File: src/rtl/jk_bank_writer_pkg.sv
// Shared definitions for the JK bank writer: FSM state encoding and default sizing.
package jk_bank_writer_pkg;

  localparam int DEFAULT_WIDTH     = 8;
  localparam int DEFAULT_MAX_RETRY = 3;

  typedef enum logic [2:0] {
    ST_IDLE  = 3'd0,
    ST_DRIVE = 3'd1,
    ST_CHECK = 3'd2,
    ST_DONE  = 3'd3,
    ST_ERROR = 3'd4
  } state_t;

endpackage

File: src/rtl/jk_bank_writer_excite.sv
// Per-bit JK excitation: turns a desired bit T and the present bank bit Q into J/K.
module jk_excite #(
  parameter int TOGGLE_MODE = 0
) (
  input  logic t_i,
  input  logic q_i,
  output logic j_o,
  output logic k_o
);

  // Toggle mode flips any differing bit; otherwise bits are explicitly set or cleared.
  always_comb begin
    if (TOGGLE_MODE != 0) begin
      j_o = t_i ^ q_i;
      k_o = t_i ^ q_i;
    end else begin
      j_o = t_i & ~q_i;
      k_o = ~t_i & q_i;
    end
  end

endmodule

File: src/rtl/jk_bank_writer.sv
// Writes a target word into an external JK flip-flop bank, verifying the result
// by readback and retrying a bounded number of times before flagging an error.
module jk_bank_writer
  import jk_bank_writer_pkg::*;
#(
  parameter int WIDTH       = DEFAULT_WIDTH,
  parameter int MAX_RETRY   = DEFAULT_MAX_RETRY,
  parameter int TOGGLE_MODE = 0
) (
  input  logic             clk_i,
  input  logic             rst_ni,
  input  logic             start_i,
  input  logic [WIDTH-1:0] target_i,
  input  logic [WIDTH-1:0] q_i,
  output logic [WIDTH-1:0] j_o,
  output logic [WIDTH-1:0] k_o,
  output logic             e_o,
  output logic             busy_o,
  output logic             done_o,
  output logic             error_o
);

  localparam int CW = (MAX_RETRY < 1) ? 1 : $clog2(MAX_RETRY + 1);
  localparam logic [CW-1:0] RETRY_MAX = CW'(MAX_RETRY);

  state_t           state_q, state_d;
  logic [WIDTH-1:0] target_q, target_d;
  logic [CW-1:0]    retry_q, retry_d;
  logic [CW-1:0]    retryInc;
  logic             busy_q, done_q, error_q;
  logic [WIDTH-1:0] jRaw, kRaw;
  logic             driveActive;

  for (genvar i = 0; i < WIDTH; i++) begin : g_excite
    jk_excite #(
      .TOGGLE_MODE(TOGGLE_MODE)
    ) u_excite (
      .t_i(target_q[i]),
      .q_i(q_i[i]),
      .j_o(jRaw[i]),
      .k_o(kRaw[i])
    );
  end

  // The bank only sees excitation during the single DRIVE cycle.
  assign driveActive = (state_q == ST_DRIVE);
  assign e_o         = driveActive;
  assign j_o         = driveActive ? jRaw : '0;
  assign k_o         = driveActive ? kRaw : '0;
  assign busy_o      = busy_q;
  assign done_o      = done_q;
  assign error_o     = error_q;

  assign retryInc = (retry_q >= RETRY_MAX) ? retry_q : retry_q + CW'(1);

  always_comb begin
    state_d  = state_q;
    target_d = target_q;
    retry_d  = retry_q;
    unique case (state_q)
      ST_IDLE, ST_ERROR: begin
        if (start_i) begin
          target_d = target_i;
          retry_d  = '0;
          state_d  = ST_DRIVE;
        end
      end
      ST_DRIVE: state_d = ST_CHECK;
      ST_CHECK: begin
        if (q_i == target_q) begin
          state_d = ST_DONE;
        end else begin
          retry_d = retryInc;
          state_d = (retryInc >= RETRY_MAX) ? ST_ERROR : ST_DRIVE;
        end
      end
      ST_DONE:  state_d = ST_IDLE;
      default:  state_d = ST_IDLE;
    endcase
  end

  // Status flags are registered from the next state so they align with it.
  always_ff @(posedge clk_i or negedge rst_ni) begin
    if (!rst_ni) begin
      state_q  <= ST_IDLE;
      target_q <= '0;
      retry_q  <= '0;
      busy_q   <= 1'b0;
      done_q   <= 1'b0;
      error_q  <= 1'b0;
    end else begin
      state_q  <= state_d;
      target_q <= target_d;
      retry_q  <= retry_d;
      busy_q   <= (state_d == ST_DRIVE) || (state_d == ST_CHECK);
      done_q   <= (state_d == ST_DONE);
      error_q  <= (state_d == ST_ERROR);
    end
  end

endmodule

File: config.mk
export PLATFORM = ihp-sg13g2
export DESIGN_NAME = jk_bank_writer
export DESIGN_NICKNAME = d
export VERILOG_FILES = /design/src/rtl/jk_bank_writer_pkg.sv /design/src/rtl/jk_bank_writer_excite.sv /design/src/rtl/jk_bank_writer.sv
export SDC_FILE = /design/constraint.sdc
export NUM_CORES = 1
export LEC_CHECK = 0
export BUFFER_PORTS_ARGS = -buffer_cell sg13g2_buf_4
export CAP_MARGIN = 20
export CORE_ASPECT_RATIO = 0.9
export CORE_UTILIZATION = 30
export CTS_CLUSTER_DIAMETER = 100
export DETAILED_ROUTE_END_ITERATION = 10
export PLACE_DENSITY = 0.51
export SYNTH_ARGS = -nofsm -noshare
export SYNTH_HDL_FRONTEND = slang
export SYNTH_SLANG_ARGS = --single-unit
File: constraint.sdc
create_clock -name clk_i -period 1.7 [get_ports clk_i]
set_input_delay 0.085 -clock clk_i [delete_from_list [all_inputs] [get_ports clk_i]]
set_output_delay 0.085 -clock clk_i [all_outputs]
set_load 0.02 [all_outputs]
File: ihp-sg13g2_excerpts/config.mk
# Some lines of ihp-sg13g2/config.mk
# The design's config.mk overrides what is set with ?=.
export DONT_USE_CELLS += \
sg13g2_lgcp_1 \
sg13g2_sighold \
sg13g2_slgcp_1 \
sg13g2_dfrbp_2
export IO_PLACER_V ?= Metal2
export IO_PLACER_H ?= Metal3
export MIN_ROUTING_LAYER    ?= Metal2
export MAX_ROUTING_LAYER    ?= Metal5
File: ihp-sg13g2_excerpts/tech.lef
# Some lines of ihp-sg13g2/lef/sg13g2_tech.lef
LAYER Metal2
  TYPE ROUTING ;
  DIRECTION VERTICAL ;
  PITCH 0.48 ;
  WIDTH 0.20 ;
END Metal2
LAYER Metal3
  TYPE ROUTING ;
  DIRECTION HORIZONTAL ;
  PITCH 0.42 ;
  WIDTH 0.20 ;
END Metal3
LAYER Metal4
  TYPE ROUTING ;
  DIRECTION VERTICAL ;
  PITCH 0.48 ;
  WIDTH 0.20 ;
END Metal4
LAYER Metal5
  TYPE ROUTING ;
  DIRECTION HORIZONTAL ;
  PITCH 0.42 ;
  WIDTH 0.20 ;
END Metal5
# Some lines of ihp-sg13g2/lef/sg13g2_stdcell.lef
SITE CoreSite
  CLASS CORE ;
  SIZE 0.48 BY 3.78 ;
END CoreSite
File: ihp-sg13g2_excerpts/setRC.tcl
# Some lines of ihp-sg13g2/setRC.tcl
# kohm/um and pF/um, for estimates until the routed wires are extracted.
set_layer_rc -layer Metal2 -resistance 2.53519E-03 -capacitance 1.69121E-04
set_layer_rc -layer Metal3 -resistance 1.54329E-03 -capacitance 1.82832E-04
set_layer_rc -layer Metal4 -resistance 6.31424E-04 -capacitance 1.66454E-04
set_layer_rc -layer Metal5 -resistance 6.84051E-04 -capacitance 8.57431E-05
set_wire_rc -signal -resistance 2.07259E-03 -capacitance 1.73072E-04
set_wire_rc -clock -resistance 2.48603E-03 -capacitance 1.44812E-04
File: ihp-sg13g2_excerpts/cells.lib
/* Excerpt of the cell library that the flow read, with its values unchanged. It holds, for a
   selection of cell families, the type with the most total area after synthesis of the first run.
   Some cells of the worst setup path after synthesis of the first run are included. Delay tables
   are given for some arcs of that path. Of an arc's conditions, only those that set its delay on
   the path are kept. Other cells, attributes and tables are omitted. */
/* ihp-sg13g2/lib/sg13g2_stdcell_typ_1p20V_25C.lib */
library (sg13g2_stdcell_typ_1p20V_25C) {
  delay_model : table_lookup;
  capacitive_load_unit (1,pf);
  leakage_power_unit : "1pW";
  time_unit : "1ns";
  voltage_unit : "1V";
  input_threshold_pct_fall : 50;
  input_threshold_pct_rise : 50;
  nom_temperature : 25;
  nom_voltage : 1.2;
  output_threshold_pct_fall : 50;
  output_threshold_pct_rise : 50;
  slew_lower_threshold_pct_fall : 20;
  slew_lower_threshold_pct_rise : 20;
  slew_upper_threshold_pct_fall : 80;
  slew_upper_threshold_pct_rise : 80;
  operating_conditions (sg13g2_stdcell_typ_1p20V_25C) {
    process : 1;
    temperature : 25;
    voltage : 1.2;
  }
  lu_table_template (TIMING_DELAY_7x7ds1) {
    variable_1 : input_net_transition;
    variable_2 : total_output_net_capacitance;
  }
  cell (sg13g2_dfrbpq_1) {
    area : 48.9888;
    cell_leakage_power : 510.516;
    pin (Q) {
      direction : "output";
      function : "IQ";
      timing () {
        related_pin : "CLK";
        timing_sense : non_unate;
        timing_type : rising_edge;
        cell_rise (TIMING_DELAY_7x7ds1) {
          index_1 ("0.0186, 0.0966, 0.174, 0.3294, 0.6408, 1.263, 2.5074");
          index_2 ("0.001, 0.0234, 0.039, 0.0648, 0.108, 0.18, 0.3");
          values ( \
            "0.156312, 0.221556, 0.264872, 0.336742, 0.456284, 0.655461, 0.98727", \
            "0.193883, 0.259702, 0.303134, 0.374646, 0.494267, 0.693571, 1.02603", \
            "0.219552, 0.28525, 0.328671, 0.400172, 0.519756, 0.718981, 1.05283", \
            "0.258003, 0.323679, 0.367198, 0.438686, 0.558207, 0.75734, 1.0894", \
            "0.313349, 0.378983, 0.422406, 0.494019, 0.613563, 0.812697, 1.14462", \
            "0.389671, 0.455303, 0.498808, 0.570266, 0.689911, 0.889149, 1.22102", \
            "0.492522, 0.55849, 0.601935, 0.673454, 0.793027, 0.992345, 1.32417" \
          );
        }
      }
    }
    pin (CLK) {
      direction : "input";
      capacitance : 0.00276968;
    }
    pin (D) {
      direction : "input";
      capacitance : 0.00141962;
    }
    pin (RESET_B) {
      direction : "input";
      capacitance : 0.00508666;
    }
    ff (IQ,IQN) {
      clear : "RESET_B'";
      clocked_on : "CLK";
      next_state : "D";
    }
  }
  cell (sg13g2_mux2_1) {
    area : 18.144;
    cell_leakage_power : 246.339;
    pin (X) {
      direction : "output";
      function : "(!S*A0)+(S*A1)";
    }
    pin (A0) {
      direction : "input";
      capacitance : 0.00278055;
    }
    pin (A1) {
      direction : "input";
      capacitance : 0.00288461;
    }
    pin (S) {
      direction : "input";
      capacitance : 0.00505031;
    }
  }
  cell (sg13g2_xnor2_1) {
    area : 14.5152;
    cell_leakage_power : 194.767;
    pin (Y) {
      direction : "output";
      function : "!(A^B)";
      timing () {
        related_pin : "A";
        timing_sense : positive_unate;
        timing_type : combinational;
        when : "B";
        cell_rise (TIMING_DELAY_7x7ds1) {
          index_1 ("0.0186, 0.0966, 0.174, 0.3294, 0.6408, 1.263, 2.5074");
          index_2 ("0.001, 0.0234, 0.039, 0.0648, 0.108, 0.18, 0.3");
          values ( \
            "0.0729248, 0.140903, 0.184162, 0.255574, 0.375121, 0.574498, 0.906366", \
            "0.10391, 0.172873, 0.216345, 0.287862, 0.407449, 0.606753, 0.939012", \
            "0.125105, 0.195179, 0.238819, 0.31038, 0.43007, 0.62939, 0.961544", \
            "0.155739, 0.228027, 0.271689, 0.343391, 0.463161, 0.66248, 0.994477", \
            "0.198068, 0.277419, 0.320882, 0.392566, 0.512153, 0.711541, 1.04369", \
            "0.25358, 0.345386, 0.390384, 0.462101, 0.581458, 0.78095, 1.11214", \
            "0.325783, 0.438232, 0.486742, 0.560578, 0.68154, 0.882217, 1.21422" \
          );
        }
      }
    }
    pin (A) {
      direction : "input";
      capacitance : 0.00562179;
    }
    pin (B) {
      direction : "input";
      capacitance : 0.00508831;
    }
  }
}
## The excerpt's cells in the synthesized netlist of the first run

Cells by type:

| library cell | count | area of all instances (um^2) |
|---|---|---|
| dfrbpq_1 | 15 | 734.8 |
| xnor2_1 | 8 | 116.1 |
| mux2_1 | 6 | 108.9 |
| other types (18) | 56 | 529.8 |
| total | 85 | 1,489.6 |

## Slew, load and delay along the worst setup path after synthesis of the first run

Ideal clock, no wire load.

- Path kind: flip-flop to flip-flop
- Launch clock arrival: 0.0000 ns

Arcs:

| library cell | arc | edge in and out | input transition (ns) | output load (pF) | arc delay (ns) |
|---|---|---|---|---|---|
| dfrbpq_1 | CLK to Q | rise to rise | 0.0000 | 0.0140 | 0.1850 |
| xnor2_1 | A to Y | rise to rise | 0.0669 | 0.0031 | 0.0986 |
| nand4_1 | D to Y | rise to fall | 0.0602 | 0.0181 | 0.2342 |
| or2_1 | A to X | fall to fall | 0.2307 | 0.0030 | 0.1594 |
| a221oi_1 | B2 to Y | fall to rise | 0.0342 | 0.0014 | 0.1168 |

- Arrival: 0.7941 ns
- Required time: 1.5620 ns
- Slack: 0.7679 ns

==> metrics.cfg, run 1 <==
[yosys]
synth_cell_type_count = 21
synthCells = 85
synth.area.mux_share_pct = 8.65
synth_compound_area_share_pct = 6.70
synth-simple-area-share_pct = 21.3
netlist.area_leader.share_pct = 49.3
ys_warn_count = 1
ys_seq_area_share_pct = 49.3
yosysTopAreaCell = dfrbpq_1
syn-cell-area_um2 = 1490
synth.top_cells.by_area = dfrbpq_1, xnor2_1, mux2_1, and3_1, nor3_1
synth_xor_area_share_pct = 7.80
mappedNetlistNets = 104
ys_ff_latch = 15
synth_comb_area_leader = simple AND/OR/NAND/NOR gates
avgSynthCellArea_um2 = 17.5

[floorplan]
die_h_um = 102
die_w_um = 109
ios = 39
start_util_pct = 31.4
die_area_um2 = 11100
coreArea_um2 = 4750
taps = 0
num_rows = 17

[place]
dp_hpwl_mm = 2.95
port_buffers = 38
gp_congestion = 0.529
dp_cells = 126

[timing]
fin_setup_tns_ps = 0
clock.fmax_mhz = 741
setup_viol = 0
report.final.slew_viol_count = 0
hold_ws_ps = 64.9
finalHoldViolations = 0
drv_fanout = 0
clock_skew_ps = 1.67
period_minus_slack_ps = 1350
timing.final.crit_share_pct = 79.4
tightestPinTransition_ps = 324
relSlewSlack_pct = 87.1
rsz0062_at_grt = false

[worst_setup_path]
cp.depth = 5
startpoint_type = flop
cp_top_family = buffers and inverters
crit_arrival_ps = 1260
path_cells = nand3b_1 > inv_1 > buf_1 > and3_1 > buf_4
startpoint = state_q[0]
worstSetupPathType = flop to output pin
worstReg2RegStart = target_q[0]
endpoint_kind = output pin
required_ps = 1620
r2r_cells = 4
slowest_delay_ps = 270
critPathBufInv = 3
crit_path_top_delay_cell = nand3b_1
crit_fanout = 6

[layout]
final_common_cell = buf_4
final_cell_mix = buf_4, dfrbpq_1, inv_1, nor3_1
layout.nets = 152
drive_gt1_share_pct = 34.8
fin_cells = 132
antenna-diode-count = 0
synthToLayoutAreaGrowth_pct = 43.4

[min_path]
worstHoldPathCells = 3
hold_path.class = input pin to flop
min-delay-start = target_i[7]

[global_routing]
grt_use_total_pct = 4.87
antenna_found_initial = 0
overflow = 0
grt_pass1_vias = 852
grt_max_degree = 9
grt_pass1_wl_mm = 5.72

[clock_tree]
cts-root-buf = buf_4
numCtsBuffers = 5
clk_path_buf_depth = 2
cts_tree = built
htree_levels = 2
holdBufCountCts = 0
postCtsSetupRepairBufs = 0
insertion_delay_ps = 180
clk_pin_slew_ps = 40
clock_sinks = 15
cts-resized-gates = 0

[power]
switchingPower_w = 0.000449
power_density_nw_per_um2 = 722
p_seq_share_pct = 50.4
p_int_w = 0.00109
vdd_drop_max_v = 0.00423
cellLeakagePower_nw = 179
switching_share_pct = 29.1
combPwrFrac_pct = 36.9
p_clk_share_pct = 12.6

[routing]
first_pass_iters = 4
drc_errors = 0
routed_wl_mm = 3.57
route.metal4.wl_um = 19
avgRoutedWirePerCell_um = 27.0
initialDrtViolationCount = 21
routedLengthmetal2_mm = 1.68
dr_total_vias = 741
metal3WireLength_mm = 1.86
viasPerCell = 5.61
drtAntennaViolNets = 0
top_layer_used = Metal4

[run]
drv_cap = 0

[run_status]
status = completed

## cells in the mapped netlist
master    count
a21o_1        1
a21oi_1       2
a221oi_1      1
and3_1        8
buf_1         1
buf_4         1
dfrbpq_1     15
inv_1        13
mux2_1        6
mux2_2        1
nand2_1       1
nand2b_1      2
nand3b_1      1
nand4_1       2
nor2_1        1
nor3_1       11
nor3_2        1
o21ai_1       6
or2_1         2
or4_1         1
xnor2_1       8
## power groups by stage
stage / clock network [W] / logic [W] / registers (W)
after floorplan: 0 / 0.000343 / 0.000769
after global placement: 0 / 0.000575 / 0.000781
after detailed placement: 0 / 0.000581 / 0.000782
after CTS: 0.000202 / 0.000582 / 0.000778
after global routing: 0.000218 / 0.000633 / 0.000792
final: 0.000195 / 0.000570 / 0.000777
## per-stage QoR
stage	power (W)	worst slack [ps]	cell area, um^2	utilization, %
final	0.00154	351	2140	45.0
after global routing	0.00164	200	2140	45.0
after CTS	0.00156	289	2140	45.0
after detailed placement	0.00136	499	2060	43.3
after global placement	0.00136	580	2060	43.3
after floorplan	0.00111	768	1490	-
## logic make-up (layout without fill, tap and decap cells)
group	Yosys count	in the layout
buf+inv	15	62
flops	15	15
mux	7	7
xor+xnor	8	8
compound gates	10	10
simple gates	30	30
## layer usage
metal	up-vias	track usage, %
Metal2	341	11.1
Metal4	0	0
Metal5	-	0
Metal3	4	8.67
Metal1	396	-
## sequential cells by signal (all words and copies together), names as in the netlist
signal	cells
target_q	8
retry_q	2
state_q	2
busy_o	1
done_o	1
error_o	1
## cell type report
type,instances,area [um^2]
timing repair buffer,43,590
fill,291,2610
clock inverter,1,5.44
inverter,13,70.8
sequential,15,735
multi-input combinational,55,662
clock buffer,5,72.6
## worst min-delay path: cells and delay by family
family                 cells  cell delay, ps
AOI/OAI and AO/OA          1              40
buffers and inverters      1              60
and+or+nand+nor            1              30
## path summary, 6_finish.rpt
path / end / slack [ps]
max in group asynchronous: target_q[1] / 1280
min in group asynchronous: retry_q[0] / 120
hold / removal: target_q[7] / 60
setup reg to reg: state_q[0] / 550
setup / recovery: j_o[6] / 350
hold reg to reg: retry_q[1] / 330
No activity file was read; power rests on OpenSTA's default activity.
==> run 2, diff against run 1 <==
ABC_AREA = 1   (was not set)
PLACE_DENSITY = 0.5   (was 0.51)
clock period = 1.17 ns   (was 1.7 ns; I/O delays follow)
==> run 2 against run 1 <==
  * Critical path type unchanged
  * Hold slack worse by 18 ps
  * Clock power up 51%
  * Register-to-register slack worse by 270 ps
  * Clock skew up 3.5 ps
  * Highest routed layer unchanged
  * Combinational power up 77%
==> metrics.cfg, run 2 <==
[run_status]
status = completed  ; unchanged

[layout]
largest_reg_flops = 8  ; unchanged
largest_registers = target_q x8, retry_q x2, state_q x2  ; unchanged
synthToLayoutAreaGrowth_pct = 34.7  ; was 43.4%
fillers = 386  ; was 291
final_cell_mix = buf_4, nor2_1, nand2_1, dfrbpq_1  ; was buf_4, dfrbpq_1, inv_1, nor3_1
antenna-diode-count = 0  ; unchanged
top_register = target_q  ; unchanged
fin_cells = 192  ; was 132
layout.nets = 212  ; was 152
drive_gt1_share_pct = 42.7  ; was 34.8%
multi_input_area_um2 = 931  ; was 662 um^2
seq_area_um2 = 735  ; unchanged
postLayoutCellArea_um2 = 2510  ; was 2140 um^2
final_common_cell = buf_4  ; unchanged

[power]
power_density_nw_per_um2 = 949  ; was 722 nW/um^2
p_int_w = 0.00157  ; was 0.00109 W
p_clk_share_pct = 12.4  ; was 12.6%
switchingPower_w = 0.000809  ; was 0.000449 W
p_seq_share_pct = 45.3  ; was 50.4%
switching_share_pct = 33.9  ; was 29.1%
vdd_drop_max_v = 0.00552  ; was 0.00423 V
cellLeakagePower_nw = 229  ; was 179 nW
combPwrFrac_pct = 42.3  ; was 36.9%

[clock_tree]
cts-root-buf = buf_4  ; unchanged
clk_pin_slew_ps = 40  ; about the same
htree_levels = 2  ; unchanged
clk_path_buf_depth = 2  ; unchanged
cts_tree = built  ; unchanged
numCtsBuffers = 5  ; unchanged
insertion_delay_ps = 190  ; was 180 ps
clock_sinks = 15  ; unchanged

[yosys]
ys_seq_area_share_pct = 39.4  ; was 49.3%
ys_ff_latch = 15  ; unchanged
ys_warn_count = 1  ; unchanged
synth.most_common_cell = nor2_1  ; was dfrbpq_1
synth_flop_cell = dfrbpq_1  ; unchanged
synth.top_cells.by_area = dfrbpq_1, nor2_1, nand2_1, nand2_2, nor2_2  ; was dfrbpq_1, xnor2_1, mux2_1, and3_1, nor3_1
avgSynthCellArea_um2 = 12.9  ; was 17.5 um^2
netlist.area_leader.share_pct = 39.4  ; was 49.3%
yosysTopAreaCell = dfrbpq_1  ; unchanged
yosys-top-cells-count = nor2_1, nand2_1, dfrbpq_1, nand2_2  ; was dfrbpq_1, inv_1, nor3_1, and3_1, xnor2_1
synthCells = 145  ; was 85
mappedNetlistNets = 164  ; was 104
syn-cell-area_um2 = 1870  ; was 1490 um^2
synth_cell_type_count = 22  ; was 21

[timing]
timing.final.crit_share_pct = 86.1
report.final.slew_viol_count = 0  ; unchanged
drv_fanout = 0  ; unchanged
period_minus_slack_ps = 1010
tightestPinTransition_ps = 215  ; was 324 ps
fin_setup_tns_ps = 0  ; unchanged
hold_ws_ps = 46.4  ; was 64.9 ps
clock_skew_ps = 5.14  ; was 1.67 ps
setup_viol = 0  ; unchanged
rsz0062_at_grt = false  ; unchanged
finalHoldViolations = 0  ; unchanged
relSlewSlack_pct = 91.4  ; was 87.1%
clock.fmax_mhz = 993

[global_routing]
overflow = 0  ; unchanged
grt_pass1_vias = 1059  ; was 852
grt_use_total_pct = 4.81  ; was 4.87%
antenna_found_initial = 0  ; unchanged
grt_max_degree = 9  ; unchanged
grt_pass1_wl_mm = 6.75  ; was 5.72 mm

[worst_setup_path]
crit_arrival_ps = 950  ; was 1260 ps
required_ps = 1110  ; was 1620 ps
crit_fanout = 7  ; was 6
endpoint_kind = output pin  ; unchanged
path_cells = nand3b_1 > buf_1 > nor2b_1 > buf_4  ; was nand3b_1 > inv_1 > buf_1 > and3_1 > buf_4
startpoint_type = flop  ; unchanged
cp_top_family = buffers and inverters  ; unchanged
worstSetupPathType = flop to output pin  ; unchanged
critPathBufInv = 2  ; was 3
slowest_delay_ps = 210  ; was 270 ps
crit_path_top_delay_cell = dfrbpq_1  ; was nand3b_1

[place]
dp_cells = 185  ; was 126
dpl_cell_area_um2 = 2430  ; was 2060 um^2
dp_hpwl_mm = 3.45  ; was 2.95 mm
port_buffers = 38  ; unchanged
gp_congestion = 0.499  ; was 0.529

[routing]
viasPerCell = 4.89  ; was 5.61
initialDrtViolationCount = 36  ; was 21
route.metal4.wl_um = 15  ; was 19 um
metal3WireLength_mm = 1.88  ; was 1.86 mm
routed_wl_mm = 4.07  ; was 3.57 mm
dr_total_vias = 938  ; was 741
drtAntennaViolNets = 0  ; unchanged
first_pass_iters = 4  ; unchanged
avgRoutedWirePerCell_um = 21.2  ; was 27.0 um
drc_errors = 0  ; unchanged
routedLengthmetal2_mm = 2.18  ; was 1.68 mm

[floorplan]
die_w_um = 118  ; was 109 um
num_rows = 19  ; was 17
start_util_pct = 31.5  ; was 31.4%
taps = 0  ; unchanged
die_area_um2 = 13000  ; was 11,100 um^2
die_h_um = 110  ; was 102 um
ios = 39  ; unchanged
coreArea_um2 = 5930  ; was 4750 um^2

[min_path]
hold_path.class = input pin to flop  ; unchanged

[run]
drv_cap = 0  ; unchanged

## run 2: logic make-up (layout without fill, tap and decap cells)
kind of cell	Yosys count	after routing	share of synthesized area (%)
DFF	15	15	39.4
muxes	1	1	0.973
and+or+nand+nor	91	91	43.0
buffers and inverters	27	74	10.7
AOI/OAI and AO/OA	9	9	4.38
xor gates and xnor gates	2	2	1.56
## run 2: final cells by class
class / instances / share of cell area, %
Clock inverter: 1 / 0.217
Timing Repair Buffer: 44 / 23.7
Inverter: 24 / 6.93
Clock buffer: 5 / 2.89
Multi-Input combinational cell: 103 / 37.0
Sequential cell: 15 / 29.2
## run 2: path summary, 6_finish.rpt
check | startpoint | to | slack [ps] | depth (start not counted)
max | error_o | j_o[3] | 160 | 4
max in group asynchronous | rst_ni | retry_q[0] | 790 | 2
max reg2reg | target_q[5] | retry_q[0] | 280 | 7
min in group asynchronous | rst_ni | target_q[2] | 100 | 1
min | target_i[1] | target_q[1] | 50 | 3
min reg2reg | retry_q[0] | retry_q[0] | 310 | 2
## run 2: power groups by stage
stage / Clock, W / Combinational (W) / Sequential, W
floorplan: 0 / 0.000658 / 0.00108
global placement: 0 / 0.00101 / 0.00109
detailed placement: 0 / 0.00102 / 0.00109
CTS: 0.000308 / 0.00103 / 0.00108
global route: 0.000331 / 0.00115 / 0.00110
finish: 0.000295 / 0.00101 / 0.00108
## run 2: worst min-delay path: cells and delay by family
kind | cells | cell delay [ps]
buffers and inverters | 1 | 60
and+or+nand+nor | 1 | 60
AOI/OAI and AO/OA | 1 | 30
## run 2: per-layer routing
layer   up-vias  share of wire, %  global-route usage (%)
Metal3        4                46                    7.64
Metal4        0              0.37                       0
Metal5        -                 0                       0
Metal2      398                54                    12.1
Metal1      536                 -                       -
## run 2: repair_timing
action | in CTS | in global routing
setup endpoints to repair | 0 | 13
hold buffers | 0 | 0
setup buffers | 0 | 1
resized for setup | 0 | 0
## run 2: per-stage QoR
step / util [%] / worst slack (ps) / total power, W
floorplan: - / 348 / 0.00174
global placement: 40.9 / 247 / 0.00210
detailed placement: 40.9 / 223 / 0.00211
CTS: 42.3 / 14.0 / 0.00242
global route: 42.4 / 38.0 / 0.00258
finish: 42.4 / 163 / 0.00238
==> run 3, diff against run 2 <==
ABC_AREA = not set   (was 1)
BUFFER_PORTS_ARGS = not set   (was -buffer_cell sg13g2_buf_4)
CORE_MARGIN = 35   (was not set)
DONT_BUFFER_PORTS = 1   (was not set)
PLACE_DENSITY = 0.43   (was 0.5)
==> run 3 against run 2 <==
  * Sequential share of layout area is 11 points higher
  * Non-clock buffer count shrank 18
  * Global-route usage fell by 2.1 points
  * Combinational power is 31% lower
  * Via count fell by 28%
  * Sequential cell count unchanged
  * Power is 11% lower
  * Largest power group unchanged
==> metrics.cfg, run 3 (synthesis gave the netlist of run 1 again) <==
[worst_setup_path]
startpoint_type = flop  ; unchanged
crit_fanout = 6  ; was 7
critPathBufInv = 3  ; was 2
cp_top_family = buffers and inverters  ; unchanged
crit_path_top_delay_cell = dfrbpq_1  ; unchanged
r2r_cells = 4  ; was 7
cp_common_cell = buf_2
cp.depth = 5  ; was 4
path_cells = nand3b_1 > buf_1 > buf_2 > nor3_1 > buf_2  ; was nand3b_1 > buf_1 > nor2b_1 > buf_4
worstSetupPathType = flop to output pin  ; unchanged
crit_arrival_ps = 1000  ; was 950 ps
endpoint_kind = output pin  ; unchanged
required_ps = 1110  ; about the same
slowest_delay_ps = 200  ; was 210 ps

[timing]
timing.final.crit_share_pct = 90.9  ; was 86.1%
finalHoldViolations = 0  ; unchanged
rsz0062_at_grt = false  ; unchanged
period_minus_slack_ps = 1060  ; was 1010 ps
clock.fmax_mhz = 941  ; was 993 MHz
tightestPinTransition_ps = 265  ; was 215 ps
relSlewSlack_pct = 89.4  ; was 91.4%
fin_setup_tns_ps = 0  ; unchanged
setup_viol = 0  ; unchanged
report.final.slew_viol_count = 0  ; unchanged
clock_skew_ps = 4.63  ; was 5.14 ps
drv_fanout = 0  ; unchanged

[clock_tree]
cts-root-buf = buf_4  ; unchanged
clk_pin_slew_ps = 40  ; about the same
htree_levels = 2  ; unchanged
numCtsBuffers = 5  ; unchanged
insertion_delay_ps = 190  ; about the same
clk_path_buf_depth = 2  ; unchanged
cts_tree = built  ; unchanged
clock_sinks = 15  ; unchanged

[power]
p_seq_share_pct = 53.6  ; was 45.3%
p_int_w = 0.00148  ; was 0.00157 W
combPwrFrac_pct = 32.7  ; was 42.3%
switchingPower_w = 0.000651  ; was 0.000809 W
cellLeakagePower_nw = 176  ; was 229 nW
switching_share_pct = 30.6  ; was 33.9%
p_clk_share_pct = 13.7  ; was 12.4%
vdd_drop_max_v = 0.00457  ; was 0.00552 V
power_density_nw_per_um2 = 1170  ; was 949 nW/um^2

[routing]
routedLengthmetal2_mm = 1.93  ; was 2.18 mm
avgRoutedWirePerCell_um = 35.0  ; was 21.2 um
top_layer_used = Metal4  ; unchanged
routed_wl_mm = 4.03  ; was 4.07 mm
initialDrtViolationCount = 11  ; was 36
route.metal4.wl_um = 1  ; was 15 um
first_pass_iters = 4  ; unchanged
drc_errors = 0  ; unchanged
drtAntennaViolNets = 0  ; unchanged
metal3WireLength_mm = 2.10  ; was 1.88 mm
viasPerCell = 5.84  ; was 4.89
dr_total_vias = 672  ; was 938

[layout]
antenna-diode-count = 0  ; unchanged
largest_reg_flops = 8  ; unchanged
final_cell_mix = inv_1, dfrbpq_1, buf_1, nor3_1  ; was buf_4, nor2_1, nand2_1, dfrbpq_1
largest_registers = target_q x8, retry_q x2, state_q x2  ; unchanged
layout.nets = 135  ; was 212
drive_gt1_share_pct = 12.2  ; was 42.7%
postLayoutCellArea_um2 = 1820  ; was 2510 um^2
top_register = target_q  ; unchanged
synthToLayoutAreaGrowth_pct = 22.2  ; was 34.7%

[run]
drv_cap = 0  ; unchanged

[min_path]
worstHoldPathCells = 1  ; was 3
hold_path.class = input pin to flop  ; unchanged

[global_routing]
grt_max_degree = 16  ; was 9
grt_pass1_wl_mm = 5.51  ; was 6.75 mm
grt_use_total_pct = 2.72  ; was 4.81%
antenna_found_initial = 0  ; unchanged
grt_pass1_vias = 728  ; was 1,059
overflow = 0  ; unchanged

[floorplan]
die_h_um = 137  ; was 110 um
taps = 0  ; unchanged
die_w_um = 144  ; was 118 um
die_area_um2 = 19700  ; was 13,000 um^2
num_rows = 16  ; was 19
coreArea_um2 = 4470  ; was 5930 um^2
start_util_pct = 33.3  ; was 31.5%
ios = 39  ; unchanged

[place]
gp_congestion = 0.522  ; was 0.499
port_buffers = 0  ; was 38
dpl_cell_area_um2 = 1580  ; was 2430 um^2
dp_hpwl_mm = 3.30  ; was 3.45 mm

[run_status]
status = completed  ; unchanged

[run 3: cell types whose count changed in the layout (fill, tap and decap cells not counted), sizes merged, moves of 3 or more]
cell / before / now
nor2: 40 / 1
nand2: 36 / 1
buf: 49 / 23
inv: 25 / 14
nor3: 2 / 12
and3: 0 / 8
dlygate4sd3: 0 / 8
xnor2: 1 / 8
a21oi: 8 / 2
mux2: 1 / 7
o21ai: 1 / 6
nor2b: 4 / 0
nand3: 3 / 0
[run 3: per-layer routing]
metal / track usage (%) / up-vias
Metal5: 0 / -
Metal4: 0 / 0
Metal3: 5.28 / 2
Metal2: 5.61 / 307
Metal1: - / 363
[run 3: what timing repair did]
item | in CTS | in global routing
resized for setup | 1 | 6
setup buffers | 0 | 0
setup endpoints to repair | 1 | 9
endpoints found under the hold margin | 20 | 2
hold buffers | 6 | 2
[run 3: through the flow]
step           util [%]  total power, W  std cells  hold WS [ps]  setup WS [ps]
4_1_cts            39.4         0.00214        111          1.61           5.89
5_1_grt            40.7         0.00226        115         0.521          0.714
6_report           40.7         0.00213        115          2.19            107
3_5_place_dp       35.4         0.00182         99           166            130
2_1_floorplan         -         0.00162         85           154            238
3_3_place_gp       35.4         0.00182         99           164            133
[run 3: cell type report]
type	instances	area [um^2]
clock buffers	5	72.6
multi-input cells	55	662
inverters	13	70.8
flip-flops and latches	15	737
fillers	278	2650
clock inverters	1	5.44
repair buffers	26	272
[run 3: worst reg2reg max path, stage by stage, from the launching register on]
cell      delay (ps)
dfrbpq_1         220
xnor2_1          110
nand4_1          270
o21ai_1          200
a21o_1           140
[run 3: worst paths after layout]
kind	endpoint	slack, ps	start
min	target_q[1]	2	target_i[1]
max	k_o[1]	110	state_q[1]
max reg2reg	state_q[0]	120	target_q[3]
min in group asynchronous	state_q[0]	630	rst_ni
min reg2reg	retry_q[0]	330	retry_q[0]
max in group asynchronous	target_q[5]	510	rst_ni
[run 3: power by group through the flow]
stage          Sequential, W  Combinational, W  Clock (W)
2_1_floorplan        0.00112          0.000499          0
3_3_place_gp         0.00114          0.000677          0
3_5_place_dp         0.00115          0.000677          0
4_1_cts              0.00114          0.000702   0.000297
5_1_grt              0.00116          0.000776   0.000320
6_report             0.00114          0.000696   0.000292
